$ cat config.mk
export PLATFORM = ihp-sg13g2
export DESIGN_NAME = uart_tx_engine
export DESIGN_NICKNAME = d
export VERILOG_FILES = /design/src/rtl/uart_tx_engine.sv
export SDC_FILE = /design/constraint.sdc
export NUM_CORES = 1
export LEC_CHECK = 0
export BUFFER_PORTS_ARGS = -buffer_cell sg13g2_buf_2
export CELL_PAD_IN_SITES_DETAIL_PLACEMENT = 0
export CELL_PAD_IN_SITES_GLOBAL_PLACEMENT = 1
export CORE_MARGIN = 17
export CORE_UTILIZATION = 35
export CTS_CLUSTER_SIZE = 6
export DETAILED_ROUTE_END_ITERATION = 6
export GPL_TIMING_DRIVEN = 0
export PLACE_DENSITY = 0.72
export SYNTH_ARGS = -nofsm -noshare
export SYNTH_HDL_FRONTEND = slang
export SYNTH_SLANG_ARGS = --single-unit
$ cat constraint.sdc
create_clock -name clk -period 1.81 [get_ports clk]
set_input_delay 0.181 -clock clk [delete_from_list [all_inputs] [get_ports clk]]
set_output_delay 0.181 -clock clk [all_outputs]
set_load 0.01 [all_outputs]
$ cat src/rtl/uart_tx_engine.sv
// UART transmit engine: serialises one byte per accepted load as
// start bit, 7/8 data bits LSB-first, optional parity, one stop bit.
// Optional busy-load overflow flag enabled by defining UART_TX_OVF_EN.
module uart_tx_engine #(
  parameter int unsigned BAUD_W = 20
) (
  input  logic              clk,
  input  logic              rst,
  input  logic              load,
  input  logic [7:0]        out_port,
  input  logic              eight,
  input  logic              pen,
  input  logic              ohel,
  input  logic [BAUD_W-1:0] baud_val,
`ifdef UART_TX_OVF_EN
  input  logic              clr_ovf,
  output logic              txovf,
`endif
  output logic              tx,
  output logic              txrdy,
  output logic              tx_done
);

  typedef enum logic [2:0] {StIdle, StStart, StData, StParity, StStop} state_e;

  localparam logic [BAUD_W-1:0] One = {{(BAUD_W-1){1'b0}}, 1'b1};

  state_e              r_state, w_state_d;
  logic [BAUD_W-1:0]   r_cnt, w_cnt_d;    // clocks left in current bit, minus one
  logic [BAUD_W-1:0]   r_bt, w_bt_d;      // bit time minus one, reload value
  logic [7:0]          r_data, w_data_d;
  logic                r_eight, w_eight_d;
  logic                r_pen, w_pen_d;
  logic                r_ohel, w_ohel_d;
  logic [2:0]          r_bit, w_bit_d;    // index of data bit being driven
  logic                r_tx, w_tx_d;

  logic [7:0] w_mask;
  logic       w_par;
  logic       w_last;
  logic [2:0] w_bit_inc;

  assign w_mask    = r_eight ? 8'hFF : 8'h7F;
  assign w_par     = (^(r_data & w_mask)) ^ r_ohel;
  assign w_last    = (r_bit == (r_eight ? 3'd7 : 3'd6));
  assign w_bit_inc = r_bit + 3'd1;

  // Next-state logic: load capture in idle, bit sequencing at each bit boundary.
  always_comb begin
    w_state_d = r_state;
    w_cnt_d   = r_cnt;
    w_bt_d    = r_bt;
    w_data_d  = r_data;
    w_eight_d = r_eight;
    w_pen_d   = r_pen;
    w_ohel_d  = r_ohel;
    w_bit_d   = r_bit;
    w_tx_d    = r_tx;
    if (r_state == StIdle) begin
      w_tx_d = 1'b1;
      if (load) begin
        w_data_d  = out_port;
        w_eight_d = eight;
        w_pen_d   = pen;
        w_ohel_d  = ohel;
        // A zero bit time behaves as one clock per bit.
        w_bt_d    = (baud_val == '0) ? '0 : (baud_val - One);
        w_cnt_d   = (baud_val == '0) ? '0 : (baud_val - One);
        w_bit_d   = 3'd0;
        w_state_d = StStart;
        w_tx_d    = 1'b0;
      end
    end else if (r_cnt != '0) begin
      w_cnt_d = r_cnt - One;
    end else begin
      w_cnt_d = r_bt;
      unique case (r_state)
        StStart: begin
          w_state_d = StData;
          w_bit_d   = 3'd0;
          w_tx_d    = r_data[0];
        end
        StData: begin
          if (!w_last) begin
            w_bit_d = w_bit_inc;
            w_tx_d  = r_data[w_bit_inc];
          end else if (r_pen) begin
            w_state_d = StParity;
            w_tx_d    = w_par;
          end else begin
            w_state_d = StStop;
            w_tx_d    = 1'b1;
          end
        end
        StParity: begin
          w_state_d = StStop;
          w_tx_d    = 1'b1;
        end
        StStop: begin
          w_state_d = StIdle;
          w_cnt_d   = '0;
          w_tx_d    = 1'b1;
        end
        default: begin
          w_state_d = StIdle;
          w_tx_d    = 1'b1;
        end
      endcase
    end
  end

  // State register with synchronous active-low reset; abandons any frame in flight.
  always_ff @(posedge clk) begin
    if (!rst) begin
      r_state <= StIdle;
      r_cnt   <= '0;
      r_bt    <= '0;
      r_data  <= 8'h00;
      r_eight <= 1'b0;
      r_pen   <= 1'b0;
      r_ohel  <= 1'b0;
      r_bit   <= 3'd0;
      r_tx    <= 1'b1;
    end else begin
      r_state <= w_state_d;
      r_cnt   <= w_cnt_d;
      r_bt    <= w_bt_d;
      r_data  <= w_data_d;
      r_eight <= w_eight_d;
      r_pen   <= w_pen_d;
      r_ohel  <= w_ohel_d;
      r_bit   <= w_bit_d;
      r_tx    <= w_tx_d;
    end
  end

  assign tx      = r_tx;
  assign txrdy   = (r_state == StIdle);
  assign tx_done = (r_state == StStop) && (r_cnt == '0);

`ifdef UART_TX_OVF_EN
  logic r_txovf;

  // Sticky overflow flag: a busy-time load sets it, set beats clear.
  always_ff @(posedge clk) begin
    if (!rst) begin
      r_txovf <= 1'b0;
    end else if (load && (r_state != StIdle)) begin
      r_txovf <= 1'b1;
    end else if (clr_ovf) begin
      r_txovf <= 1'b0;
    end
  end

  assign txovf = r_txovf;
`endif

endmodule
# ---- After elaboration in Yosys (flattened, before gate mapping)
# Index checks and enable logic that the tools add are counted.
dict set report classes {
  n_addsub 3
  magnitude_cmp 1
  eq_ne 9
  muxes 26
  n_bitwise 2
  n_reduce_logical 10
}
# operator count
set op_table {}
lappend op_table {{2-to-1 mux 20 bit} 5}
lappend op_table {{logical NOT 20 bit} 2}
lappend op_table {{subtractor 20 x 1 -> 20 bit (second input constant)} 2}
lappend op_table {{2-to-1 mux 3 bit} 9}
lappend op_table {{nonzero test 20 bit} 1}
lappend op_table {{one-hot mux 3 bit (3 select lines)} 1}
lappend op_table {{AND 8 bit} 1}
lappend op_table {{2-to-1 mux 8 bit} 1}
lappend op_table {{parity 8 bit} 1}
lappend op_table {{2-to-1 mux 1 bit} 7}
lappend op_table {{== test 3 x 2 -> 1 bit (second input constant)} 2}
lappend op_table {{!= test 3 bit (second input constant)} 2}
lappend op_table {{one-hot mux 3 bit (2 select lines)} 1}
lappend op_table {{less-than comparator 3 x 4 -> 1 bit (second input constant)} 1}
lappend op_table {{!= test 2 bit (second input constant)} 2}
lappend op_table {{AND reduction 4 bit} 1}
lappend op_table {{adder 3 x 1 -> 3 bit (second input constant)} 1}
lappend op_table {{binary-select mux 1 bit (select 3 bit)} 1}
lappend op_table {{== test 3 x 1 -> 1 bit (second input constant)} 1}
lappend op_table {{== test 3 bit} 1}
lappend op_table {{== test 3 bit (second input constant)} 1}
lappend op_table {{logical NOT 3 bit} 1}
lappend op_table {{AND reduction 3 bit} 1}
lappend op_table {{nonzero test 3 bit} 1}
lappend op_table {{4 further kinds} 4}
dict set report totals {
  regBits 58
  inputBits 34
  out_inout_bits 3
  wordCells 60
}

# ---- Longest topological paths before layout
# Gate-level depths: netlist of run 1.
dict set report depth {
  word_depth 9
  depth_mapped 11
  ltp_nobuf 8
}

# ---- Worst setup path after synthesis of run 1
# OpenSTA, ideal clock, no wires.
dict set report synth_timing {
  path_type {register to register}
  from {reg r_cnt[0]}
  to {reg r_cnt[15]}
  setup_time_ns 0.122
  t_arrival_ns 1.323
  t_required_ns 1.688
  path_slack_ns 0.366
  path_stages_with_launch 10
  path_buffers 3
  period_less_slack_ns 1.444
  path_cell_list {dfrbpq_1 > buf_8 > nor4_2 > nand4_1 > buf_4 > buf_8 > nor4_1 > mux2_2 > a22oi_1 > o21ai_1}
}
dict set report synth_via {
  elab_chain_len 3
  word_cells_on_any_way 4
  cone_classes {add/sub: 1; mux: 2; reduce/logical: 1}
}
# item line_no
set synth_rtl {}
lappend synth_rtl {{start, declared} 29} ;# logic [BAUD_W-1:0] r_cnt, w_cnt_d;
lappend synth_rtl {{start signal, assigned} 126} ;# r_cnt <= w_cnt_d;
lappend synth_rtl {{subtractor 20 x 1 -> 20 bit / nonzero test 20 bit (equally long branches)} {74, 73}}
lappend synth_rtl {{2-to-1 mux 20 bit *} 73} ;# end else if (r_cnt != '0) begin
lappend synth_rtl {{2-to-1 mux 20 bit *} 59} ;# if (r_state == StIdle) begin
# Mark *: on every way between the ends. The rest lies on a longest branch, timed or not.
# A chain may end at the register's enable or synchronous reset.

# ---- Worst setup path after layout of run 1
dict set report layout_timing {
  from {reg r_cnt[0]}
  to {out tx_done}
}
dict set report layout_via {
  elab_chain_len 2
}
# item line_no
set layout_rtl {}
lappend layout_rtl {{logical NOT 20 bit} 139} ;# assign tx_done = (r_state == StStop) && (r_cnt == '0);
lappend layout_rtl {{logical AND 1 bit} 139}
lappend layout_rtl {{end, declared} 21} ;# output logic tx_done
# No other way between the ends.

==> flow_metrics.py, run 1 <==
metrics = {
    "flow_run": {
        "drv_cap": 0,
    },
    "setup_path": {
        "timing.rr.start": "r_cnt[0]",
        "endpoint_kind": "primary output",
        "cpMostUsedCell": "buf_16",
        "cp-start-kind": "register",
        "required_ps": 1630,
        "max_stage_delay_ps": 210,
        "path_max_fanout": 6,
        "cpLargestDelayFamily": "simple AND/OR/NAND/NOR gates",
        "crit_cells": 10,
        "crit_chain": "nor4_2 > nand4_1 > buf_4 > nor3_2 > buf_4 > buf_16 > buf_16 > buf_16 > and3_1 > buf_2",
        "critPathSlowestCell": "dfrbpq_2",
        "crit_start": "r_cnt[0]",
        "reg2regPathDepth": 10,
        "crit_type": "register to primary output",
        "critPathBufInv": 6,
        "arrival_ps": 1610,
    },
    "timing": {
        "max_freq_mhz": 559,
        "slew_headroom_pct": 85.5,
        "worst_slew_pin_slew_ps": 365,
        "setup_violations": 0,
        "slew_violations": 0,
        "worst_slack_ps": 20.4,
        "drv_fanout": 1,
        "hold_viol_final": 0,
        "period_minus_slack_ps": 1790,
        "rsz0062_at_grt": "true",
        "fin_worst_skew_ps": 8.59,
        "fin_crit_sh_pct": 98.9,
    },
    "placed_design": {
        "hpwl_um": 12700,
        "port_buffers": 34,
        "dp_cells": 575,
        "preCtsSetupSlack_ps": -352,
        "gp_congestion": 0.476,
    },
    "routing": {
        "wl_metal2_um": 8810,
        "drt-total-wl_um": 16700,
        "antenna_left": 0,
        "dr.first_iter.drc_count": 205,
        "drt_first_pass_iters": 4,
        "wl_metal4_um": 448,
        "routed-wl-metal3_um": 7420,
        "vias": 3757,
        "drc": 0,
        "avgViaCountPerCell": 6.16,
        "wire_per_inst_um": 27.3,
    },
    "global_routing": {
        "grt_usage_pct": 7.35,
        "grt_max_degree": 17,
        "grt_overflow": 0,
        "grt_first_pass_wirelength_um": 25400,
        "grt_pass1_vias": 3767,
        "antenna_found_initial": 0,
    },
    "die": {
        "ios": 37,
        "design.die.area_um2": 30900,
        "die_h_um": 176,
        "tap_cells": 0,
        "die_w_um": 176,
        "core_um2": 19200,
        "rows": 36,
        "start_util_pct": 36.6,
    },
    "layout": {
        "area_delta_synth_final_pct": 28.0,
        "final_util_pct": 46.8,
        "nNetsFinal": 640,
        "antenna_cells": 0,
        "drive_above_1_share_pct": 17.0,
        "finalNonFillerCells": 610,
    },
    "clock_tree": {
        "cts_root_buf": "buf_8",
        "insertion_delay_ps": 300,
        "hold_buffers": 0,
        "clock-sinks": 58,
        "cts_inserted_buffers": 17,
        "clock_path_buffers": 2,
        "cts_tree": "built",
        "clkTransAtPathRegs_ps": 30,
        "htreeDepth": 4,
    },
    "worst_hold_path": {
        "worst_hold_path_type": "input pin to register",
        "hold_depth": 3,
        "hp-start": "eight",
    },
    "power_and_ir_drop": {
        "power_density_nw_per_um2": 480,
        "power_switching_mw": 0.880,
        "total_power_mw": 4.32,
        "seqPwrFrac_pct": 44.4,
        "intPower_mw": 3.44,
        "irDropWorstVdd_uv": 7660,
        "power.share.combinational_pct": 13.0,
        "power_leakage_nw": 689,
        "swShare_pct": 20.4,
        "clkPwrFrac_pct": 42.6,
    },
    "synthesis": {
        "syn_inst": 457,
        "ys_seq_area_share_pct": 40.5,
        "synth_ff_type": "dfrbpq_1",
        "post_synth_instance_area_um2": 7020,
        "yosys_register_bits": 58,
        "synth_commonest_cells": "dfrbpq_1 (58), a21oi_1 (51), o21ai_1 (46)",
        "yosysMostFrequentCell": "dfrbpq_1",
        "ys.warnings.count": 1,
        "synth.distinct_cells": 36,
        "yosys-top-cells-area": "dfrbpq_1 (40%), a21oi_1 (6.6%), o21ai_1 (5.9%)",
        "netlist.area_leader.share_pct": 40.5,
        "synth_area_per_cell_um2": 15.4,
        "yosysTopAreaCell": "dfrbpq_1",
    },
    "run_status": {
        "violations": "fanout limit",
        "status": "finished with violations",
    },
}
[layout by cell type, fill, tap and decap left out, types with 10 or more instances in the layout]
cell type,synthesis,layout
buf_16,0,19
tiehi,1,58
nor3_1,12,12
buf_8,10,10
inv_1,11,17
a22oi_1,16,16
o21ai_1,46,46
nand2_1,41,41
buf_2,3,40
a21o_1,12,12
dfrbpq_1,58,55
xnor2_1,14,14
buf_1,19,51
a221oi_1,14,14
a21oi_1,51,51
nand3_1,18,18
buf_4,9,11
nor2_1,34,31
xor2_1,12,12
[repair_timing]
item                                    CTS  global route
gates resized for setup                  17            11
endpoints found under the setup margin   23            28
setup buffers                             5             8
pin swaps                                 3             4
[layer usage]
layer / up-vias / part of all wire, % / global-route usage (%)
Metal5: - / 0 / 0
Metal2: 1732 / 53 / 18.0
Metal1: 1923 / - / -
Metal4: 0 / 2.7 / 0.0877
Metal3: 102 / 44 / 12.0
[stage by stage]
stage | hold slack, ps | cell area, µm² | TNS (ps)
2_1_floorplan | 266 | 7440 | 0
3_3_place_gp | 281 | 7750 | -486
6_report | 62.6 | 8990 | 0
5_1_grt | 34.0 | 8990 | -109
3_5_place_dp | 292 | 7940 | -3920
4_1_cts | 44.4 | 8910 | -12.0
[worst reg2reg max path, delay by kind of cell (launching register included)]
family                 cells  stage delay [ps]
DFF                        1              210
buffers and inverters      4              400
AOI/OAI and AO/OA          2              170
and+or+nand+nor            3              580
muxes                      1              220
[power groups by stage]
| stage | Combinational, mW | Clock [mW] | Sequential (mW) |
|---|---|---|---|
| 3_5_place_dp | 0.534 | 0 | 1.92 |
| 6_report | 0.561 | 1.84 | 1.92 |
| 5_1_grt | 0.616 | 1.92 | 1.92 |
| 4_1_cts | 0.552 | 1.86 | 1.91 |
| 3_3_place_gp | 0.508 | 0 | 1.92 |
| 2_1_floorplan | 0.378 | 0 | 1.91 |
[worst paths after layout]
kind / slack (ps) / endpoint
min reg2reg: 300 / r_bt[18]
min: 60 / r_eight
max: 20 / tx_done
max reg2reg: 110 / r_cnt[15]
[cell type report]
cell class              count  area [µm²]
clock buffers              17         749
plain buffers              40         544
tie cells                  58         421
flip-flops and latches     58        2850
fillers                  1183       10200
multi-input cells         345        3630
clock inverters             6        32.7
inverters                  12        67.1
repair buffers             74         697
[state kept, by name, indices dropped and copies added (netlist names)]
register and cells:
r_data 8, r_ohel 1, r_pen 1, r_cnt 20, r_state 3, r_eight 1, r_bt 20, tx 1
r_bit 3
[cells by family after synthesis]
logic type	synth area share, %
other	0.103
multiplexers	2.14
AND/OR/NAND/NOR	23.3
AO/OA/AOI/OAI	20.1
flip-flops	40.5
buffers and inverters	8.53
XOR/XNOR	5.37
(Power assumes the default switching activity.)
==> run 2: changes to the inputs <==
--- a/config.mk
+++ b/config.mk
@@ -8,12 +8,13 @@
 export BUFFER_PORTS_ARGS = -buffer_cell sg13g2_buf_2
 export CELL_PAD_IN_SITES_DETAIL_PLACEMENT = 0
 export CELL_PAD_IN_SITES_GLOBAL_PLACEMENT = 1
+export CORE_ASPECT_RATIO = 1.4
 export CORE_MARGIN = 17
 export CORE_UTILIZATION = 35
 export CTS_CLUSTER_SIZE = 6
 export DETAILED_ROUTE_END_ITERATION = 6
 export GPL_TIMING_DRIVEN = 0
-export PLACE_DENSITY = 0.72
+export PLACE_DENSITY_LB_ADDON = 0.15
 export SYNTH_ARGS = -nofsm -noshare
 export SYNTH_HDL_FRONTEND = slang
 export SYNTH_SLANG_ARGS = --single-unit
==> run 2 against run 1 <==
  * The run still ends with fanout limit unresolved
  * Clock power hardly changed
  * Power is 0.61% higher
  * Combinational power is 3% higher
  * Sequential power hardly changed
  * Sequential share of layout area is 0.19 points lower
  * Register-to-register slack better by 30 ps
  * Worst hold slack worse by 5.8 ps
  * Via count is 0.85% higher
  * Critical path type unchanged
==> flow_metrics.py, run 2 (synthesis results as in run 1) <==
metrics = {
    "run_status": {
        "status": "finished with violations",
        "violations": "fanout limit",
    },
    "timing": {
        "worst_slew_pin_slew_ps": 346,
        "slew_headroom_pct": 86.2,
        "max_freq_mhz": 574,
        "fin_crit_sh_pct": 96.2,
        "fin_worst_skew_ps": 15.2,
        "worst_slack_ps": 68.3,
        "period_minus_slack_ps": 1740,
        "drv_fanout": 1,
        "rsz0062_at_grt": "true",
        "hold_viol_final": 0,
        "slew_violations": 0,
        "setup_violations": 0,
    },
    "setup_path": {
        "cp-start-kind": "register",
        "endpoint_kind": "primary output",
        "critPathSlowestCell": "dfrbpq_1",
        "crit_chain": "nor4_2 > nand4_1 > buf_4 > nor3_2 > buf_8 > buf_16 > buf_16 > and3_1 > buf_2",
        "required_ps": 1630,
        "max_stage_delay_ps": 220,
        "cpMostUsedCell": "buf_16",
        "arrival_ps": 1560,
        "path_max_fanout": 7,
        "crit_type": "register to primary output",
    },
    "die": {
        "start_util_pct": 36.3,
        "die_w_um": 154,
        "ios": 37,
        "design.die.area_um2": 31000,
        "rows": 43,
        "tap_cells": 0,
        "die_h_um": 202,
        "core_um2": 19300,
    },
    "clock_tree": {
        "htreeDepth": 4,
        "clkTransAtPathRegs_ps": 30,
        "clock-sinks": 58,
        "insertion_delay_ps": 300,
        "cts_root_buf": "buf_8",
        "clock_path_buffers": 2,
        "cts_inserted_buffers": 17,
        "cts_tree": "built",
    },
    "global_routing": {
        "grt_overflow": 0,
        "grt_usage_pct": 7.96,
        "antenna_found_initial": 0,
        "grt_first_pass_wirelength_um": 27000,
        "grt_pass1_vias": 3818,
        "grt_max_degree": 17,
    },
    "power_and_ir_drop": {
        "power_leakage_nw": 693,
        "total_power_mw": 4.34,
        "power_density_nw_per_um2": 480,
        "irDropWorstVdd_uv": 11300,
    },
    "routing": {
        "vias": 3789,
        "drc": 0,
        "avgViaCountPerCell": 6.11,
        "drt_first_pass_iters": 4,
        "antenna_left": 0,
        "dr.first_iter.drc_count": 196,
        "drt-total-wl_um": 17800,
        "wire_per_inst_um": 28.8,
    },
    "flow_run": {
        "drv_cap": 0,
    },
    "placed_design": {
        "port_buffers": 34,
        "preCtsSetupSlack_ps": -318,
        "gp_congestion": 0.518,
        "hpwl_um": 13900,
        "placed_cell_area_um2": 7940,
    },
    "layout": {
        "fillers": 1193,
        "multi_input_area_um2": 3620,
        "final_common_cell": "buf_1",
        "top_regs": "r_bt: 20 flops, r_cnt: 20 flops, r_data: 8 flops",
        "antenna_cells": 0,
        "nNetsFinal": 650,
        "seqCellArea_um2": 2850,
        "fin_area_um2": 9040,
        "final_cell_mix": "buf_1 (60), tiehi (58), dfrbpq_1 (55)",
        "drive_above_1_share_pct": 16.9,
        "final_util_pct": 46.7,
        "area_delta_synth_final_pct": 28.8,
    },
    "worst_hold_path": {
        "worst_hold_path_type": "input pin to register",
    },
}
[run 2: what timing repair did]
action	CTS	global route
resized for setup	16	13
hold buffers	0	0
pin swaps	3	9
setup endpoints to repair	21	25
setup buffers	14	18
[run 2: worst paths after layout]
| path | start | endpoint | slack [ps] | cells past startpoint |
|---|---|---|---|---|
| worst max-delay path | r_cnt[7] | tx_done | 70 | 9 |
| worst min-delay path | out_port[6] | r_data[6] | 60 | 3 |
| worst max register to register | r_cnt[7] | r_cnt[15] | 140 | 10 |
| worst min register to register | r_bt[0] | r_bt[0] | 300 | 2 |
[run 2: through the flow]
step / std cells / hold WS [ps] / setup TNS (ps)
floorplan: 514 / 266 / 0
global placement: 548 / 289 / -861
detailed placement: 575 / 293 / -4680
CTS: 608 / 43.5 / -19.1
global route: 620 / 34.4 / -25.4
finish: 620 / 56.8 / 0
[run 2: where the power goes]
| part | switching [mW] | internal (mW) | total, mW |
|---|---|---|---|
| registers | 0.0558 | 1.86 | 1.91 |
| clock network | 0.522 | 1.33 | 1.85 |
| logic | 0.320 | 0.256 | 0.576 |
[run 2: worst max-delay path: cells and delay by family (launching register included)]
kind / cells / cell delay, ps
flip-flops: 1 / 220
buffers and inverters: 5 / 450
AND/OR/NAND/NOR: 4 / 580
[run 2: area by class of cell]
class / instances / share of cell area [%]
plain buffers: 39 / 5.94
clock buffers: 17 / 8.29
clock inverters: 6 / 0.361
inverters: 12 / 0.762
multi-input cells: 345 / 40.0
flip-flops and latches: 58 / 31.5
tie cells: 58 / 4.65
repair buffers: 85 / 8.49
[run 2: per-layer routing]
layer,GRT usage [%],wire (µm)
Metal5,0,0
Metal4,0.402,1200
Metal3,11.3,7070
Metal2,21.3,9570
==> run 3: changes to the inputs <==
--- a/config.mk
+++ b/config.mk
@@ -8,9 +8,9 @@
 export BUFFER_PORTS_ARGS = -buffer_cell sg13g2_buf_2
 export CELL_PAD_IN_SITES_DETAIL_PLACEMENT = 0
 export CELL_PAD_IN_SITES_GLOBAL_PLACEMENT = 1
-export CORE_ASPECT_RATIO = 1.4
+export CORE_ASPECT_RATIO = 1.2
 export CORE_MARGIN = 17
-export CORE_UTILIZATION = 35
+export CORE_UTILIZATION = 48
 export CTS_CLUSTER_SIZE = 6
 export DETAILED_ROUTE_END_ITERATION = 6
 export GPL_TIMING_DRIVEN = 0
==> run 3 against run 2 <==
  * The run still ends with fanout limit unresolved
  * Power fell by 18%
  * Sequential cell count did not move
  * Critical endpoint is now r_state[0]
  * Maximum frequency rose by 1.2%
==> flow_metrics.py, run 3 (synthesis results as in run 1) <==
metrics = {
    "die": {
        "design.die.area_um2": 24000,
        "start_util_pct": 49.7,
        "die_w_um": 144,
        "rows": 34,
        "core_um2": 14100,
        "ios": 37,
        "die_h_um": 167,
        "tap_cells": 0,
    },
    "layout": {
        "area_delta_synth_final_pct": 23.0,
        "nNetsFinal": 645,
        "final_cell_mix": "tiehi (58), dfrbpq_1 (56), buf_1 (55)",
        "fillers": 806,
        "drive_above_1_share_pct": 16.6,
        "antenna_cells": 0,
        "top_regs": "r_bt: 20 flops, r_cnt: 20 flops, r_data: 8 flops",
        "final_common_cell": "tiehi",
    },
    "power_and_ir_drop": {
        "irDropWorstVdd_uv": 5440,
        "total_power_mw": 3.56,
        "power_density_nw_per_um2": 412,
        "power_leakage_nw": 380,
    },
    "placed_design": {
        "hpwl_um": 12600,
        "port_buffers": 34,
        "gp_congestion": 0.499,
    },
    "clock_tree": {
        "insertion_delay_ps": 340,
        "cts_root_buf": "buf_4",
        "clkTransAtPathRegs_ps": 30,
        "clock-sinks": 58,
        "htreeDepth": 4,
        "cts_tree": "built",
        "clock_path_buffers": 2,
        "cts_inserted_buffers": 17,
    },
    "routing": {
        "avgViaCountPerCell": 6.36,
        "drc": 0,
        "route.top_layer_used": "Metal5",
        "vias": 3913,
        "drt_first_pass_iters": 5,
        "routed-wl-metal3_um": 6630,
        "antenna_left": 0,
        "dr.first_iter.drc_count": 292,
        "wl_metal4_um": 1020,
        "wire_per_inst_um": 26.5,
        "drt-total-wl_um": 16300,
        "wl_metal2_um": 8640,
    },
    "timing": {
        "fin_worst_skew_ps": 9.96,
        "max_freq_mhz": 581,
        "drv_fanout": 1,
        "timing.setup.tns_ps": 0,
        "slew_headroom_pct": 86.2,
        "hold_viol_final": 0,
        "fin_crit_sh_pct": 95.1,
        "period_minus_slack_ps": 1720,
        "rsz0062_at_grt": "false",
        "slew_violations": 0,
        "setup_violations": 0,
        "worst_slew_pin_slew_ps": 346,
    },
    "global_routing": {
        "grt_usage_pct": 9.54,
        "grt_max_degree": 17,
        "grt_overflow": 0,
        "grt_pass1_vias": 3750,
        "antenna_found_initial": 0,
        "grt_first_pass_wirelength_um": 25500,
    },
    "setup_path": {
        "reg2reg_slack_ps": 90,
        "crit_chain": "nor2_1 > nand4_1 > buf_4 > buf_1 > or3_2 > buf_4 > buf_8 > buf_2 > nor4_2 > a21oi_1 > a21oi_1",
        "max_stage_delay_ps": 200,
        "r2r_end": "r_state[0]",
        "reg2regPathDepth": 11,
        "cp-endpoint": "r_state[0]",
        "cpLargestDelayFamily": "simple AND/OR/NAND/NOR gates",
        "cp-start-kind": "register",
        "crit_type": "register to register",
        "critPathSlowestCell": "dfrbpq_1",
        "endpoint_kind": "register",
        "timing.rr.start": "r_cnt[4]",
        "crit_cells": 11,
        "arrival_ps": 1920,
        "required_ps": 2010,
        "critPathBufInv": 5,
        "crit_start": "r_cnt[4]",
        "path_max_fanout": 8,
    },
    "run_status": {
        "violations": "fanout limit",
        "status": "finished with violations",
    },
    "flow_run": {
        "drv_cap": 0,
    },
    "worst_hold_path": {
        "worst_hold_path_type": "input pin to register",
    },
}
## run 3: cell types whose count changed in the layout (fill, tap and decap cells not counted), sizes merged
| cell | change |
|---|---|
| dlygate4sd3 | +2 |
| buf | -7 |
## run 3: what timing repair did
item,in CTS,in global routing
endpoints found under the hold margin,0,2
resized for setup,20,8
setup endpoints to repair,19,26
setup buffers,20,6
hold buffers,0,2
pin swaps,3,6
## run 3: worst min-delay path by stage
stage	start	endpoint	slack [ps]	cells after the start
5_1_grt	out_port[6]	r_data[6]	1	3
4_1_cts	out_port[4]	r_data[4]	10	3
6_report	out_port[4]	r_data[4]	20	3
3_5_place_dp	r_bt[18]	r_bt[18]	280	2
3_3_place_gp	r_bt[18]	r_bt[18]	280	2
2_1_floorplan	r_bt[18]	r_bt[18]	270	2
## run 3: worst min-delay path, stage by stage
cell and delay, ps:
buf_2 60, nand3_1 30, a21oi_1 50
## run 3: where the power goes
group	internal, mW	switching (mW)
Combinational	0.259	0.321
Clock	0.675	0.398
Sequential	1.86	0.0533
Total	2.79	0.772
## run 3: through the flow
step	area, µm²	hold WS (ps)	setup slack (ps)	cells	utilization (%)
finish	8640	23.6	88.7	615	61.2
global route	8640	1.25	1.72	615	61.2
CTS	8630	13.0	-53.4	613	61.1
detailed placement	7940	282	-340	575	56.2
global placement	7750	279	-25.3	548	54.8
floorplan	7440	266	366	514	-
## run 3: area by class of cell
cell class | instances | area, µm² | share of cell area, %
Buffer | 39 | 524 | 6.07
Clock buffer | 17 | 392 | 4.54
Clock inverter | 6 | 32.7 | 0.378
Inverter | 12 | 68.9 | 0.798
Multi-Input combinational cell | 345 | 3630 | 42.0
Sequential cell | 58 | 2840 | 32.9
Tie cell | 58 | 421 | 4.87
Timing Repair Buffer | 80 | 729 | 8.44
## run 3: per-layer routing
layer,global-route usage (%),vias up
Metal4,0.248,4
Metal2,26.3,1796
Metal5,0,-
Metal1,-,1940
Metal3,13.3,173
